<file path="src/rtl/fixedpointquantizer.sv">
// Requantizes wide signed products to BQ bits: round-half-up right shift, then saturate.
// Latency: 2 cycles (accepted at edge k, out_valid visible after edge k+1).
// Backpressure: two-deep pipeline; in_ready follows out_ready combinationally when full.
module fixedpointquantizer #(
    parameter int BP = 45,
    parameter int BQ = 8,
    parameter int BS = 6,
    parameter int BN = 16
) (
    input  logic                 clk,
    input  logic                 clr_n,
    input  logic                 in_valid,
    output logic                 in_ready,
    input  logic signed [BP-1:0] in_p,
    input  logic        [BS-1:0] in_shift,
    output logic                 out_valid,
    input  logic                 out_ready,
    output logic signed [BQ-1:0] out_q,
    output logic                 out_sat,
    output logic        [BN-1:0] sat_cnt,
    input  logic                 cnt_clr
);

    localparam logic        [BS-1:0] SMAX = BS'(BP - 1);
    localparam logic signed [BP:0]   QMAX = (BP + 1)'((2 ** (BQ - 1)) - 1);
    localparam logic signed [BP:0]   QMIN = ~QMAX;

    logic                 v1, v2, en1, en2;
    logic        [BS-1:0] s;
    logic signed [BP:0]   ext, rnd, v1_d, v1_val;
    logic signed [BQ-1:0] q_d;
    logic                 sat_d;

    assign en2       = !v2 || out_ready;
    assign en1       = !v1 || en2;
    assign in_ready  = en1 && clr_n;
    assign out_valid = v2;

    // One guard bit above the product keeps the rounding add from overflowing.
    always_comb begin
        s    = (in_shift > SMAX) ? SMAX : in_shift;
        ext  = {in_p[BP-1], in_p};
        rnd  = '0;
        if (s != '0)
            rnd = (BP + 1)'(1) << (s - BS'(1));
        v1_d = (ext + rnd) >>> s;
    end

    always_comb begin
        q_d   = v1_val[BQ-1:0];
        sat_d = 1'b0;
        if (v1_val > QMAX) begin
            q_d   = {1'b0, {(BQ - 1){1'b1}}};
            sat_d = 1'b1;
        end else if (v1_val < QMIN) begin
            q_d   = {1'b1, {(BQ - 1){1'b0}}};
            sat_d = 1'b1;
        end
    end

    // Data registers only load with a valid sample so a stalled output stays put.
    always_ff @(posedge clk or negedge clr_n) begin
        if (!clr_n) begin
            v1      <= 1'b0;
            v2      <= 1'b0;
            v1_val  <= '0;
            out_q   <= '0;
            out_sat <= 1'b0;
        end else begin
            if (en1) begin
                v1 <= in_valid;
                if (in_valid)
                    v1_val <= v1_d;
            end
            if (en2) begin
                v2 <= v1;
                if (v1) begin
                    out_q   <= q_d;
                    out_sat <= sat_d;
                end
            end
        end
    end

    always_ff @(posedge clk or negedge clr_n) begin
        if (!clr_n)
            sat_cnt <= '0;
        else if (cnt_clr)
            sat_cnt <= '0;
        else if (out_valid && out_ready && out_sat && (sat_cnt != {BN{1'b1}}))
            sat_cnt <= sat_cnt + BN'(1);
    end

endmodule

</file>
<file path="config.mk">
export PLATFORM = ihp-sg13g2
export DESIGN_NAME = fixedpointquantizer
export DESIGN_NICKNAME = d
export VERILOG_FILES = /design/src/rtl/fixedpointquantizer.sv
export SDC_FILE = /design/constraint.sdc
export NUM_CORES = 1
export LEC_CHECK = 0
export BUFFER_PORTS_ARGS = -buffer_cell sg13g2_buf_1
export CORE_MARGIN = 20
export CORE_UTILIZATION = 55
export CTS_BUF_LIST = sg13g2_buf_4
export DETAILED_ROUTE_END_ITERATION = 8
export GPL_ROUTABILITY_DRIVEN = 0
export GPL_TIMING_DRIVEN = 1
export HOLD_SLACK_MARGIN = 0.06
export PLACE_DENSITY_LB_ADDON = 0.08
export REMOVE_ABC_BUFFERS = 1
export SETUP_SLACK_MARGIN = 0.05
export SLEW_MARGIN = 20
export SYNTH_ARGS = -nofsm -noshare
export SYNTH_HDL_FRONTEND = slang
export SYNTH_SLANG_ARGS = --single-unit
</file>
<file path="constraint.sdc">
create_clock -name clk -period 5.2 [get_ports clk]
set_input_delay 0.78 -clock clk [delete_from_list [all_inputs] [get_ports clk]]
set_output_delay 0.78 -clock clk [all_outputs]
set_load 0.01 [all_outputs]
</file>
<file path="ihp-sg13g2_excerpts/config.mk">
# Some lines of ihp-sg13g2/config.mk
# The design's config.mk overrides what is set with ?=.
export DONT_USE_CELLS += \
sg13g2_lgcp_1 \
sg13g2_sighold \
sg13g2_slgcp_1 \
sg13g2_dfrbp_2
export MIN_ROUTING_LAYER    ?= Metal2
export MAX_ROUTING_LAYER    ?= Metal5
</file>
<file path="ihp-sg13g2_excerpts/tech.lef">
# Some lines of ihp-sg13g2/lef/sg13g2_tech.lef
LAYER Metal1
  TYPE ROUTING ;
  DIRECTION HORIZONTAL ;
  PITCH 0.42 ;
  WIDTH 0.16 ;
END Metal1
LAYER Metal2
  TYPE ROUTING ;
  DIRECTION VERTICAL ;
  PITCH 0.48 ;
  WIDTH 0.20 ;
END Metal2
LAYER Metal3
  TYPE ROUTING ;
  DIRECTION HORIZONTAL ;
  PITCH 0.42 ;
  WIDTH 0.20 ;
END Metal3
LAYER Metal4
  TYPE ROUTING ;
  DIRECTION VERTICAL ;
  PITCH 0.48 ;
  WIDTH 0.20 ;
END Metal4
LAYER Metal5
  TYPE ROUTING ;
  DIRECTION HORIZONTAL ;
  PITCH 0.42 ;
  WIDTH 0.20 ;
END Metal5
# Some lines of ihp-sg13g2/lef/sg13g2_stdcell.lef
SITE CoreSite
  CLASS CORE ;
  SIZE 0.48 BY 3.78 ;
END CoreSite
</file>
<file path="ihp-sg13g2_excerpts/setRC.tcl">
# Some lines of ihp-sg13g2/setRC.tcl
# kohm/um and pF/um, for estimates until the routed wires are extracted.
set_layer_rc -layer Metal2 -resistance 2.53519E-03 -capacitance 1.69121E-04
set_layer_rc -layer Metal3 -resistance 1.54329E-03 -capacitance 1.82832E-04
set_layer_rc -layer Metal4 -resistance 6.31424E-04 -capacitance 1.66454E-04
set_layer_rc -layer Metal5 -resistance 6.84051E-04 -capacitance 8.57431E-05
set_wire_rc -signal -resistance 2.07259E-03 -capacitance 1.73072E-04
set_wire_rc -clock -resistance 2.48603E-03 -capacitance 1.44812E-04
</file>
<file path="ihp-sg13g2_excerpts/cells.lib">
/* Parts of the Liberty data used for synthesis and timing (excerpt, values as in the source).
   Cells: for some kinds of gate, the type with the most total area after synthesis of the first
   run. Some cells of the worst setup path after synthesis of the first run are included. Some of
   that path's arcs have their delay table, with only the index points near the path's slews and
   loads. Where several tables fit an arc's edges, the slowest sets its delay; tables that set no
   delay on this path are left out. The other tables are samples, cut to their first index points.
   Everything else is left out. */
/* ihp-sg13g2/lib/sg13g2_stdcell_typ_1p20V_25C.lib */
library (sg13g2_stdcell_typ_1p20V_25C) {
  delay_model : table_lookup;
  capacitive_load_unit (1,pf);
  leakage_power_unit : "1pW";
  time_unit : "1ns";
  voltage_unit : "1V";
  input_threshold_pct_fall : 50;
  input_threshold_pct_rise : 50;
  nom_temperature : 25;
  nom_voltage : 1.2;
  output_threshold_pct_fall : 50;
  output_threshold_pct_rise : 50;
  slew_lower_threshold_pct_fall : 20;
  slew_lower_threshold_pct_rise : 20;
  slew_upper_threshold_pct_fall : 80;
  slew_upper_threshold_pct_rise : 80;
  operating_conditions (sg13g2_stdcell_typ_1p20V_25C) {
    process : 1;
    temperature : 25;
    voltage : 1.2;
  }
  power_lut_template (POWER_7x7ds1) {
    variable_1 : input_transition_time;
    variable_2 : total_output_net_capacitance;
  }
  lu_table_template (TIMING_DELAY_7x7ds1) {
    variable_1 : input_net_transition;
    variable_2 : total_output_net_capacitance;
  }
  power_lut_template (passive_POWER_7x1ds1) {
    variable_1 : input_transition_time;
  }
  cell (sg13g2_a221oi_1) {
    area : 14.5152;
    pin (Y) {
      direction : "output";
      function : "!((A1*A2)+(B1*B2)+C1)";
      timing () {
        related_pin : "A2";
        timing_sense : negative_unate;
        timing_type : combinational;
        when : "(A1 * B1 * !B2 * !C1)";
        cell_rise (TIMING_DELAY_7x7ds1) {
          index_1 ("0.0186, 0.0966");
          index_2 ("0.001, 0.0234");
          values ( \
            "0.118621, 0.318279", \
            "0.148888, 0.349803" \
          );
        }
      }
    }
    pin (A1) {
      direction : "input";
      capacitance : 0.00296655;
    }
    pin (A2) {
      direction : "input";
      capacitance : 0.00300247;
    }
    pin (B1) {
      direction : "input";
      capacitance : 0.00292453;
    }
    pin (B2) {
      direction : "input";
      capacitance : 0.00302059;
    }
    pin (C1) {
      direction : "input";
      capacitance : 0.0028559;
    }
  }
  cell (sg13g2_buf_8) {
    area : 23.5872;
    pin (X) {
      direction : "output";
      function : "A";
      timing () {
        related_pin : "A";
        timing_sense : positive_unate;
        timing_type : combinational;
        cell_rise (TIMING_DELAY_7x7ds1) {
          index_1 ("0.0186, 0.0966");
          index_2 ("0.001, 0.1872");
          values ( \
            "0.0558704, 0.128711", \
            "0.0936785, 0.167695" \
          );
        }
      }
    }
    pin (A) {
      direction : "input";
      capacitance : 0.00856578;
    }
  }
  cell (sg13g2_dfrbpq_1) {
    area : 48.9888;
    cell_leakage_power : 510.516;
    pin (Q) {
      direction : "output";
      function : "IQ";
    }
    pin (CLK) {
      direction : "input";
      capacitance : 0.00276968;
      internal_power () {
        rise_power (passive_POWER_7x1ds1) {
          index_1 ("0.0186, 0.0966");
          values ( \
            "0.0110468, 0.0106605" \
          );
        }
      }
    }
    pin (D) {
      direction : "input";
      capacitance : 0.00141962;
    }
    pin (RESET_B) {
      direction : "input";
      capacitance : 0.00508666;
    }
    ff (IQ,IQN) {
      clear : "RESET_B'";
      clocked_on : "CLK";
      next_state : "D";
    }
  }
  cell (sg13g2_inv_4) {
    area : 10.8864;
    pin (Y) {
      direction : "output";
      function : "!(A)";
      timing () {
        related_pin : "A";
        timing_sense : negative_unate;
        timing_type : combinational;
        cell_fall (TIMING_DELAY_7x7ds1) {
          index_1 ("0.0186, 0.0966");
          index_2 ("0.001, 0.0936");
          values ( \
            "0.0162646, 0.0721143", \
            "0.0319803, 0.117677" \
          );
        }
      }
    }
    pin (A) {
      direction : "input";
      capacitance : 0.0112211;
    }
  }
  cell (sg13g2_mux4_1) {
    area : 38.1024;
    pin (X) {
      direction : "output";
      function : "(A0*(!S0*!S1))+(A1*(S0*!S1))+(A2*(!S0*S1))+(A3*(S0*S1))";
      timing () {
        related_pin : "A1";
        timing_sense : positive_unate;
        timing_type : combinational;
        cell_fall (TIMING_DELAY_7x7ds1) {
          index_1 ("0.0186, 0.0966");
          index_2 ("0.001, 0.0234, 0.039");
          values ( \
            "0.161784, 0.241322, 0.280499", \
            "0.192336, 0.271941, 0.311543" \
          );
        }
      }
    }
    pin (A0) {
      direction : "input";
      capacitance : 0.0027824;
    }
    pin (A1) {
      direction : "input";
      capacitance : 0.00275974;
    }
    pin (A2) {
      direction : "input";
      capacitance : 0.00278105;
    }
    pin (A3) {
      direction : "input";
      capacitance : 0.00284281;
    }
    pin (S0) {
      direction : "input";
      capacitance : 0.00824878;
    }
    pin (S1) {
      direction : "input";
      capacitance : 0.00501805;
    }
  }
  cell (sg13g2_nand2_1) {
    area : 7.2576;
    cell_leakage_power : 81.2456;
    pin (Y) {
      direction : "output";
      function : "!(A*B)";
    }
    pin (A) {
      direction : "input";
      capacitance : 0.00288593;
    }
    pin (B) {
      direction : "input";
      capacitance : 0.00297812;
    }
  }
  cell (sg13g2_nand4_1) {
    area : 10.8864;
    pin (Y) {
      direction : "output";
      function : "!(A*B*C*D)";
      timing () {
        related_pin : "B";
        timing_sense : negative_unate;
        timing_type : combinational;
        cell_fall (TIMING_DELAY_7x7ds1) {
          index_1 ("0.0186, 0.0966");
          index_2 ("0.001, 0.0234");
          values ( \
            "0.0712232, 0.249198", \
            "0.0971045, 0.281225" \
          );
        }
      }
    }
    pin (A) {
      direction : "input";
      capacitance : 0.00287103;
    }
    pin (B) {
      direction : "input";
      capacitance : 0.00301034;
    }
    pin (C) {
      direction : "input";
      capacitance : 0.00302907;
    }
    pin (D) {
      direction : "input";
      capacitance : 0.00299934;
    }
  }
  cell (sg13g2_nor2_1) {
    area : 7.2576;
    cell_leakage_power : 82.9235;
    pin (Y) {
      direction : "output";
      function : "!(A+B)";
    }
    pin (A) {
      direction : "input";
      capacitance : 0.00304068;
    }
    pin (B) {
      direction : "input";
      capacitance : 0.00291906;
    }
  }
  cell (sg13g2_nor3_2) {
    area : 16.3296;
    pin (Y) {
      direction : "output";
      function : "!(A+B+C)";
      timing () {
        related_pin : "A";
        timing_sense : negative_unate;
        timing_type : combinational;
        cell_rise (TIMING_DELAY_7x7ds1) {
          index_1 ("0.0186, 0.0966");
          index_2 ("0.001, 0.0468, 0.078");
          values ( \
            "0.0698204, 0.274513, 0.411829", \
            "0.0948904, 0.301871, 0.439684" \
          );
        }
      }
    }
    pin (A) {
      direction : "input";
      capacitance : 0.00575969;
    }
    pin (B) {
      direction : "input";
      capacitance : 0.0057518;
    }
    pin (C) {
      direction : "input";
      capacitance : 0.00557185;
    }
  }
  cell (sg13g2_o21ai_1) {
    area : 9.072;
    cell_leakage_power : 126.64;
    pin (Y) {
      direction : "output";
      function : "!((A1+A2)*B1)";
      timing () {
        related_pin : "A2";
        timing_sense : negative_unate;
        timing_type : combinational;
        cell_rise (TIMING_DELAY_7x7ds1) {
          index_1 ("0.0186, 0.0966");
          index_2 ("0.001, 0.0234, 0.039");
          values ( \
            "0.0584838, 0.216364, 0.323736", \
            "0.0878974, 0.251992, 0.359716" \
          );
        }
      }
      internal_power () {
        related_pin : "B1";
        rise_power (POWER_7x7ds1) {
          index_1 ("0.0186, 0.0966, 0.174");
          index_2 ("0.001, 0.0234, 0.039");
          values ( \
            "0.00172614, 0.00224959, 0.00224182", \
            "0.00156982, 0.00200902, 0.00204874", \
            "0.00172095, 0.00186158, 0.00200056" \
          );
        }
      }
    }
    pin (A1) {
      direction : "input";
      capacitance : 0.00337155;
    }
    pin (A2) {
      direction : "input";
      capacitance : 0.0033406;
    }
    pin (B1) {
      direction : "input";
      capacitance : 0.00320963;
    }
  }
}
</file>
# == Cells and area after synthesis of the first run, for the excerpt's cell types ==
# synth_cells_by_type
cell,count,total_area_um2
dfrbpq_1,72,3527.2
o21ai_1,164,1487.8
nor2_1,169,1226.5
nand2_1,158,1146.7
a221oi_1,59,856.4
mux4_1,20,762.0
nand4_1,49,533.4
buf_8,18,424.6
nor3_2,11,179.6
inv_4,1,10.9
types not in the excerpt (31),1044,10804.7
total,1765,20959.9

# == Cell delays on the worst setup path before layout of the first run ==
# Ideal clock, no wire load.
# synth_launch
path_kind,input-to-reg
input_arrival_ns,0.7800
# synth_path_arcs
cell,arc,edges,in_slew_ns,fanout,load_cap_pF,arc_delay_ns,out_arrival_ns
buf_8,A -> X,fall -> fall,0.0000,9,0.0320,0.0650,0.8450
nand2b_2,A_N -> Y,fall -> fall,0.0269,1,0.0084,0.1051,0.9502
buf_8,A -> X,fall -> fall,0.0411,8,0.0352,0.0859,1.0360
nor3_2,A -> Y,fall -> rise,0.0294,5,0.0194,0.1556,1.1916
xor2_1,B -> X,rise -> rise,0.1571,1,0.0039,0.1395,1.3311
buf_4,A -> X,rise -> rise,0.0648,8,0.0232,0.1139,1.4450
nand4_1,B -> Y,rise -> fall,0.0419,1,0.0028,0.0932,1.5382
a221oi_1,C1 -> Y,fall -> rise,0.0837,1,0.0027,0.0972,1.6354
buf_2,A -> X,rise -> rise,0.1052,4,0.0125,0.1141,1.7495
nand4_1,D -> Y,rise -> fall,0.0406,2,0.0081,0.1466,1.8961
a21oi_2,B1 -> Y,fall -> rise,0.1273,6,0.0229,0.1457,2.0418
a21o_1,A1 -> X,rise -> rise,0.1322,1,0.0087,0.1529,2.1947
buf_8,A -> X,rise -> rise,0.0524,4,0.0190,0.0794,2.2740
a21oi_2,A1 -> Y,rise -> fall,0.0246,1,0.0030,0.0424,2.3165
a221oi_1,A2 -> Y,fall -> rise,0.0352,1,0.0039,0.1506,2.4671
buf_4,A -> X,rise -> rise,0.1186,4,0.0238,0.1400,2.6071
inv_4,A -> Y,rise -> fall,0.0446,2,0.0057,0.0248,2.6319
mux4_1,A1 -> X,fall -> fall,0.0152,3,0.0086,0.1873,2.8192
o21ai_1,A2 -> Y,fall -> rise,0.0565,1,0.0029,0.0866,2.9058
mux2_1,A1 -> X,rise -> rise,0.0711,1,0.0014,0.0975,3.0033
# synth_path_end
arrival_time_ns,3.0033
required_ns,5.0817
setup_slack_ns,2.0784

==> impl_metrics.py, run 1 <==
metrics = {
    "run_status": {
        "status": "finished with violations",
        "violations": "fanout limit",
    },
    "timing": {
        "fmax_mhz": 231,
        "layout_min_cycle_time_ns": 4.32,
        "fin_tns_setup_ns": 0,
        "hold_ws_ns": 0.299,
        "rsz0062_at_grt": "no",
        "layout_setup_ws_ns": 0.879,
        "fin_worst_skew_ns": 0.00526,
        "max_slew_margin": 0.788,
        "slew_viol_final": 0,
        "worst_pin_slew_ns": 0.533,
        "hold_viol": 0,
        "drv_fanout": 1,
        "period_share": 0.831,
        "setup_viol": 0,
    },
    "detailed_routing": {
        "wl_metal4_mm": 5.58,
        "via_per_inst": 7.43,
        "wl_metal2_mm": 25.3,
        "wl_metal3_mm": 25.8,
        "routed.top_layer": "Metal5",
        "ant_nets": 0,
        "via_count": 13200,
        "drc": 0,
        "routed_wl_mm": 56.7,
        "first_iter_violations": 1132,
        "drt_first_pass_iters": 5,
        "wl_per_cell_microns": 32.0,
    },
    "synth": {
        "avgSynthCellArea_sq_um": 11.9,
        "ys.warnings.count": 1,
        "yosysSeqAreaShare": 0.168,
        "synth_cells": 1765,
        "synth_compound_area_frac": 0.224,
        "synth_top_area_frac": 0.168,
        "synth-simple-area-share": 0.342,
        "post_synth_main_area_contributors": "dfrbpq_1 17%, o21ai_1 7.1%, nor2_1 5.9%",
        "yosys.area.top_type": "dfrbpq_1",
        "synth_common_cells": "169 x nor2_1, 164 x o21ai_1, 158 x nand2_1",
        "synth.distinct_cells": 41,
        "synth.area.mux_share": 0.0823,
        "synth_comb_area_leader": "simple AND/OR/NAND/NOR gates",
        "ys_seq_elements": 72,
        "synthFlopType": "dfrbpq_1",
        "synthXorXnorAreaFrac": 0.0457,
        "netlist_area_sq_um": 21000,
        "yosysMostFrequentCell": "nor2_1",
    },
    "setup_path": {
        "cp.arrival_ns": 4.46,
        "rrSetupSlack_ns": 3.45,
        "cp-end-kind": "register",
        "crit_required_ns": 5.34,
        "reg2regPathDepth": 10,
        "r2r-end": "sat_cnt[11]",
        "r2r-start": "sat_cnt[3]",
        "cp-startpoint": "in_shift[1]",
        "critical_path.endpoint": "v1_val[21]",
        "startpoint_type": "input port",
        "crit_fanout": 8,
        "worstSetupPathType": "input port to register",
    },
    "floorplanning": {
        "num_rows": 50,
        "design.die.area_sq_um": 55300,
        "tapCellCount": 0,
        "die_h_microns": 235,
        "pin_count": 83,
        "start_util": 0.569,
        "core_sq_um": 36800,
        "fp.dieW_microns": 235,
    },
    "finish": {
        "final_nets": 1821,
        "drive_gt1_frac": 0.0356,
        "antenna_cells": 0,
        "area_growth_pct": -2.63,
        "post-route-util": 0.554,
    },
    "clocking": {
        "path_clk_slew_ns": 0.04,
        "cts.path.max_buffers": 2,
        "htreeDepth": 4,
        "cts_resized": 0,
        "clk_latency_ns": 0.28,
        "cts_made_buffers": 17,
        "postCtsSetupRepairBufs": 0,
        "root_buffer": "buf_4",
        "holdBufCountCts": 0,
        "cts_tree": "done",
        "cts_sinks": 72,
    },
    "job": {
        "cap_violations": 0,
    },
    "power": {
        "powerDensity_nw_per_um2": 83.6,
        "leakage_nw": 1080,
        "vdd_drop_max_mv": 2.50,
    },
    "place": {
        "portBuffers": 82,
        "dp_hpwl_mm": 47.7,
        "pre_cts_ws_ns": 0.688,
    },
    "global_routing": {
        "grt-ovfl-total": 0,
        "grt_pass1_wl_mm": 85.4,
        "antenna_found_initial": 0,
        "grtUsageTotal": 0.133,
        "grt_max_degree": 17,
        "grt_pass1_vias": 12600,
    },
    "hold_path": {
        "worstHoldPathType": "register to register",
    },
}
## where the power goes
part	switching, mW	total [mW]	internal [mW]
sequential	0.0418	0.885	0.843
combinational	0.360	0.570	0.210
clock	0.127	0.251	0.123
total	0.529	1.71	1.18
## flip-flops by register name, indices dropped and copies added, names as in the netlist
name       count
out_q          8
out_sat        1
out_valid      1
sat_cnt       16
v1             1
v1_val        45
## cells in the final DEF, fill, tap and decap left out
master    instances
nor3_2           11
nand3b_1         13
mux2_1           52
and2_1           58
nor4_1           35
or2_1            31
nor2_2            7
a21oi_2          14
and3_2            1
a21o_1           44
a221oi_1         59
a22oi_1          50
inv_4             1
nand4_1          49
xor2_1           23
xnor2_1          43
inv_1            82
mux2_2            1
and4_1           13
nor2b_1          19
a21oi_1         116
and3_1           12
nor3_1           69
nor4_2            5
nor2_1          169
mux4_1           20
nand2b_1         42
buf_4            17
or3_1            13
dfrbpq_1         72
nor2b_2           1
buf_1           225
nand2b_2          3
nand3_1          66
o21ai_1         164
nand2_1         158
or4_1            11
nand2_2           2
## stage by stage
stage | power (mW) | cells | cell area, sq um
finish | 1.71 | 1771 | 20400
global route | 1.79 | 1771 | 20400
CTS | 1.70 | 1771 | 20400
detailed placement | 1.45 | 1746 | 20100
global placement | 1.45 | 1746 | 20100
floorplan | 1.24 | 1521 | 18500
## final cells by class
class | count | area [sq um]
multi-input cells | 1374 | 14500
fillers | 2277 | 16400
inverters | 75 | 414
repair buffers | 225 | 1630
flip-flops and latches | 72 | 3530
clock buffers | 17 | 247
clock inverters | 8 | 43.5
## routing by layer
| layer | global-route usage | vias to the layer above |
|---|---|---|
| Metal1 | - | 6248 |
| Metal2 | 0.319 | 6218 |
| Metal3 | 0.211 | 685 |
| Metal4 | 0.0125 | 12 |
| Metal5 | 0.000440 | - |
## how the worst min path moves through the flow
stage / startpoint / end / slack, ns / cells after the start
after global routing: v1 / out_valid / 0.31 / 1
final: v1 / out_valid / 0.30 / 1
after global placement: v1 / out_valid / 0.28 / 1
after floorplan: v1_val[4] / v1_val[4] / 0.26 / 2
after detailed placement: v1 / out_valid / 0.29 / 1
after CTS: v1 / out_valid / 0.30 / 1
## cells by family after synthesis
logic type      Yosys count
simple gates            788
compound gates          447
buf+inv                 319
mux                      73
flops                    72
xor+xnor                 66
## worst max-delay path: stages
cell,delay [ns]
buf_1,0.14
buf_1,0.23
or2_1,0.28
nor3_1,0.15
or3_1,0.16
a221oi_1,0.21
o21ai_1,0.12
o21ai_1,0.44
buf_1,0.29
buf_1,0.19
buf_1,0.18
a21o_1,0.17
mux2_1,0.14
nand2_1,0.08
a221oi_1,0.36
or2_1,0.15
and4_1,0.18
a21oi_1,0.08
a221oi_1,0.14
Power figures use the tool's default switching activity.
==> run 2, diff against run 1 <==
clock period = 3.8 ns   (was 5.2 ns; I/O delays follow)
==> impl_metrics.py, run 2 (synthesis gave the netlist of run 1 again) <==
metrics = {
    "run_status": {
        "status": "finished with violations",
        "violations": "fanout limit",
    },
    "timing": {
        "period_share": 0.932,
        "hold_ws_ns": 0.296,
        "hold_viol": 0,
        "fin_worst_skew_ns": 0.00637,
        "fmax_mhz": 282,
        "max_slew_margin": 0.836,
        "layout_min_cycle_time_ns": 3.54,
        "worst_pin_slew_ns": 0.410,
        "slew_viol_final": 0,
        "drv_fanout": 1,
        "setup_viol": 0,
        "fin_tns_setup_ns": 0,
        "rsz0062_at_grt": "no",
    },
    "setup_path": {
        "cp.arrival_ns": 3.71,
        "crit_chain": "buf_1 -> buf_2 -> nand3b_1 -> buf_2 -> o21ai_1 -> a21o_1 -> nand3_1 -> buf_1 -> a21oi_2 -> buf_1 -> nand3_1 -> a21o_1 -> a221oi_1 -> nor3_1 -> a221oi_1 -> buf_1 -> mux4_1 -> nand3_1 -> o21ai_1 -> a21o_1",
        "cp_slowest_stage_delay_ns": 0.26,
        "worstSetupPathType": "input port to register",
        "crit_buf_inv": 6,
        "startpoint_type": "input port",
        "cpMaxStageDelayCell": "buf_1",
        "cpMostUsedCell": "buf_1",
        "crit_fanout": 8,
        "crit_required_ns": 3.97,
        "cp-end-kind": "register",
        "critical_path.top_delay_family": "compound AO/OA/AOI/OAI gates",
    },
    "finish": {
        "largest_register_ffs": 45,
        "multi_input_area_sq_um": 14600,
        "top_regs": "v1_val (45), sat_cnt (16), out_q (8)",
        "final_common_cell": "buf_1",
        "largest-register": "v1_val",
        "drive_gt1_frac": 0.0499,
        "post-route-util": 0.572,
        "seq_area_sq_um": 3530,
        "final_nets": 1893,
        "final_cell_area_sq_um": 21100,
        "area_growth_pct": 0.476,
        "antenna_cells": 0,
        "final_cell_mix": "270 x buf_1, 169 x nor2_1, 164 x o21ai_1",
        "fillCellCount": 2245,
    },
    "power": {
        "total_power_mw": 2.35,
        "powerDensity_nw_per_um2": 112,
        "vdd_drop_max_mv": 5.94,
        "leakage_nw": 1040,
    },
    "detailed_routing": {
        "routed_wl_mm": 56.5,
        "via_count": 13500,
        "ant_nets": 0,
        "drc": 0,
        "wl_per_cell_microns": 30.7,
        "first_iter_violations": 1028,
        "via_per_inst": 7.31,
        "drt_first_pass_iters": 5,
    },
    "global_routing": {
        "antenna_found_initial": 0,
        "grt_pass1_wl_mm": 85.8,
        "grt_pass1_vias": 12800,
        "grtUsageTotal": 0.133,
        "grt-ovfl-total": 0,
        "grt_max_degree": 17,
    },
    "clocking": {
        "htreeDepth": 4,
        "root_buffer": "buf_4",
        "cts_tree": "done",
        "cts_sinks": 72,
        "cts_made_buffers": 17,
        "path_clk_slew_ns": 0.04,
        "holdBufCountCts": 0,
        "postCtsSetupRepairBufs": 0,
        "cts_resized": 0,
        "cts.path.max_buffers": 2,
        "clk_latency_ns": 0.28,
    },
    "floorplanning": {
        "fp.dieW_microns": 235,
        "start_util": 0.569,
        "design.die.area_sq_um": 55300,
        "num_rows": 50,
        "die_h_microns": 235,
        "tapCellCount": 0,
        "pin_count": 83,
        "core_sq_um": 36800,
    },
    "hold_path": {
        "worstHoldPathType": "register to register",
    },
    "place": {
        "dp_hpwl_mm": 47.8,
        "portBuffers": 82,
        "placed_cell_area_sq_um": 20800,
    },
    "job": {
        "cap_violations": 0,
    },
}
==> run 2: cell count changes in the layout (fill, tap and decap cells not counted), sizes merged <==
cell  previous run  this run
buf            242       314
==> run 2: layout make-up <==
type                    instances  share of cell area
multi-input cells            1374               0.691
flip-flops and latches         72               0.167
clock buffers                  17              0.0117
inverters                      75              0.0196
clock inverters                 8             0.00207
repair buffers                297               0.108
==> run 2: through the flow <==
step | std cells | worst slack [ns]
after floorplan | 1521 | -0.230
after global placement | 1818 | 0.0249
after detailed placement | 1818 | 0.0324
after CTS | 1843 | 0.320
after global routing | 1843 | 0.0540
final | 1843 | 0.259
==> run 2: worst paths after layout <==
path / endpoint / from / slack, ns / cells past startpoint
min reg2reg: v1_val[4] / v1_val[4] / 0.30 / 2
max: v1_val[13] / in_shift[3] / 0.26 / 20
max in group asynchronous: v1_val[11] / clr_n / 2.28 / 5
min: v1_val[4] / v1_val[4] / 0.30 / 2
max reg2reg: sat_cnt[11] / sat_cnt[2] / 2.09 / 10
min in group asynchronous: v1_val[29] / clr_n / 0.61 / 1
==> run 2: where the power goes <==
| group | switching (mW) | internal, mW |
|---|---|---|
| Clock | 0.171 | 0.169 |
| Combinational | 0.495 | 0.304 |
| Sequential | 0.0574 | 1.15 |
==> run 2: routing by layer <==
metal   track usage  vias up  wire, microns
Metal5            0        -             55
Metal4      0.00762       12           5580
Metal3        0.215      749          25700
Metal2        0.320     6302          25200
Metal1            -     6410              -
==> run 2: worst min-delay path, stage by stage (launching register included) <==
cell      delay (ns)
dfrbpq_1        0.18
nand2_1         0.04
o21ai_1         0.04
==> run 3, diff against run 2 <==
BUFFER_PORTS_ARGS = -buffer_cell sg13g2_buf_2   (was -buffer_cell sg13g2_buf_1)
==> impl_metrics.py, run 3 (synthesis gave the netlist of run 1 again) <==
metrics = {
    "setup_path": {
        "cp_slowest_stage_delay_ns": 0.35,
        "crit_required_ns": 3.96,
        "cp-end-kind": "register",
        "crit_buf_inv": 4,
        "crit_fanout": 7,
        "cpMostUsedCell": "buf_1",
        "reg2regPathDepth": 10,
        "startpoint_type": "input port",
        "r2r-end": "sat_cnt[11]",
        "crit_chain": "buf_2 -> buf_1 -> buf_1 -> nand3b_1 -> nor2_1 -> a22oi_1 -> or2_1 -> nor3_1 -> nand4_1 -> a221oi_1 -> nor2_1 -> xnor2_1 -> a221oi_1 -> a22oi_1 -> buf_1 -> o21ai_1 -> mux2_1",
        "r2r-start": "sat_cnt[2]",
        "cp.arrival_ns": 3.66,
        "cpMaxStageDelayCell": "nor3_1",
        "critical_path.top_delay_family": "simple AND/OR/NAND/NOR gates",
        "rrSetupSlack_ns": 2.08,
        "worstSetupPathType": "input port to register",
    },
    "global_routing": {
        "grtUsageTotal": 0.135,
        "grt_pass1_wl_mm": 87.0,
        "antenna_found_initial": 0,
        "grt_pass1_vias": 12800,
        "grt-ovfl-total": 0,
        "grt_max_degree": 17,
    },
    "timing": {
        "fin_worst_skew_ns": 0.00982,
        "hold_viol": 0,
        "layout_setup_ws_ns": 0.301,
        "setup_viol": 0,
        "rsz0062_at_grt": "no",
        "worst_pin_slew_ns": 0.495,
        "drv_fanout": 1,
        "fmax_mhz": 286,
        "slew_viol_final": 0,
        "fin_tns_setup_ns": 0,
        "hold_ws_ns": 0.289,
        "period_share": 0.921,
        "layout_min_cycle_time_ns": 3.50,
        "max_slew_margin": 0.803,
    },
    "detailed_routing": {
        "drt_first_pass_iters": 5,
        "first_iter_violations": 1216,
        "via_per_inst": 7.34,
        "wl_per_cell_microns": 31.3,
        "ant_nets": 0,
        "via_count": 13500,
        "drc": 0,
        "routed_wl_mm": 57.7,
    },
    "clocking": {
        "cts.path.max_buffers": 2,
        "holdBufCountCts": 0,
        "root_buffer": "buf_4",
        "cts_tree": "done",
        "cts_resized": 0,
        "cts_made_buffers": 17,
        "clk_latency_ns": 0.28,
        "postCtsSetupRepairBufs": 0,
        "path_clk_slew_ns": 0.04,
        "htreeDepth": 4,
        "cts_sinks": 72,
    },
    "finish": {
        "final_nets": 1890,
        "top_regs": "v1_val (45), sat_cnt (16), out_q (8)",
        "final_cells": 1840,
        "antenna_cells": 0,
        "largest-register": "v1_val",
        "final_cell_mix": "185 x buf_1, 169 x nor2_1, 164 x o21ai_1",
        "drive_gt1_frac": 0.0935,
        "final_common_cell": "buf_1",
        "area_growth_pct": 1.27,
        "largest_register_ffs": 45,
        "final_cell_area_sq_um": 21200,
    },
    "run_status": {
        "status": "finished with violations",
        "violations": "fanout limit",
    },
    "power": {
        "powerDensity_nw_per_um2": 111,
        "leakage_nw": 1040,
        "vdd_drop_max_mv": 4.84,
    },
    "place": {
        "post-place-cells": 1815,
        "pre_cts_ws_ns": 0.136,
        "portBuffers": 82,
        "placed_cell_area_sq_um": 20900,
        "dp_hpwl_mm": 48.9,
    },
    "job": {
        "cap_violations": 0,
    },
    "hold_path": {
        "hp-start": "v1_val[4]",
        "holdPathStages": 2,
        "min_to": "v1_val[4]",
        "worstHoldPathType": "register to register",
    },
    "floorplanning": {
        "start_util": 0.569,
        "die_h_microns": 235,
        "num_rows": 50,
        "design.die.area_sq_um": 55300,
        "core_sq_um": 36800,
        "pin_count": 83,
        "tapCellCount": 0,
        "fp.dieW_microns": 235,
    },
}
-- run 3: worst max path at each step --
stage | from | to | slack, ns | depth (start not counted)
floorplan | in_shift[4] | v1_val[34] | -0.23 | 14
global placement | in_shift[1] | v1_val[5] | 0.13 | 18
detailed placement | in_shift[2] | v1_val[1] | 0.14 | 19
CTS | in_shift[2] | v1_val[40] | 0.42 | 19
global route | in_shift[3] | v1_val[6] | 0.15 | 19
finish | in_shift[3] | v1_val[40] | 0.30 | 17
-- run 3: cell type report --
type | count | area (sq um)
repair buffers | 294 | 2450
inverters | 75 | 414
multi-input cells | 1374 | 14500
clock inverters | 8 | 43.5
flip-flops and latches | 72 | 3530
clock buffers | 17 | 247
fillers | 2266 | 15600
-- run 3: report_power, final --
group | switching (mW) | internal, mW
registers | 0.0574 | 1.15
clock network | 0.169 | 0.169
logic | 0.501 | 0.315
-- run 3: per-layer routing --
metal   wire length (microns)  GRT usage  up-vias
Metal4                   5720    0.00722        9
Metal5                     37          0        -
Metal1                      -          -     6393
Metal2                  26100      0.332     6317
Metal3                  25800      0.214      781
-- run 3: tightest hold or removal path, cell delays in order (launching register included) --
cell and delay (ns):
dfrbpq_1 0.18, nand2_1 0.04, o21ai_1 0.04
-- run 3: per-stage QoR --
stage	power (mW)	utilization
after floorplan	1.70	-
after global placement	2.01	0.568
after detailed placement	2.02	0.568
after CTS	2.36	0.576
after global routing	2.48	0.576
final	2.37	0.576
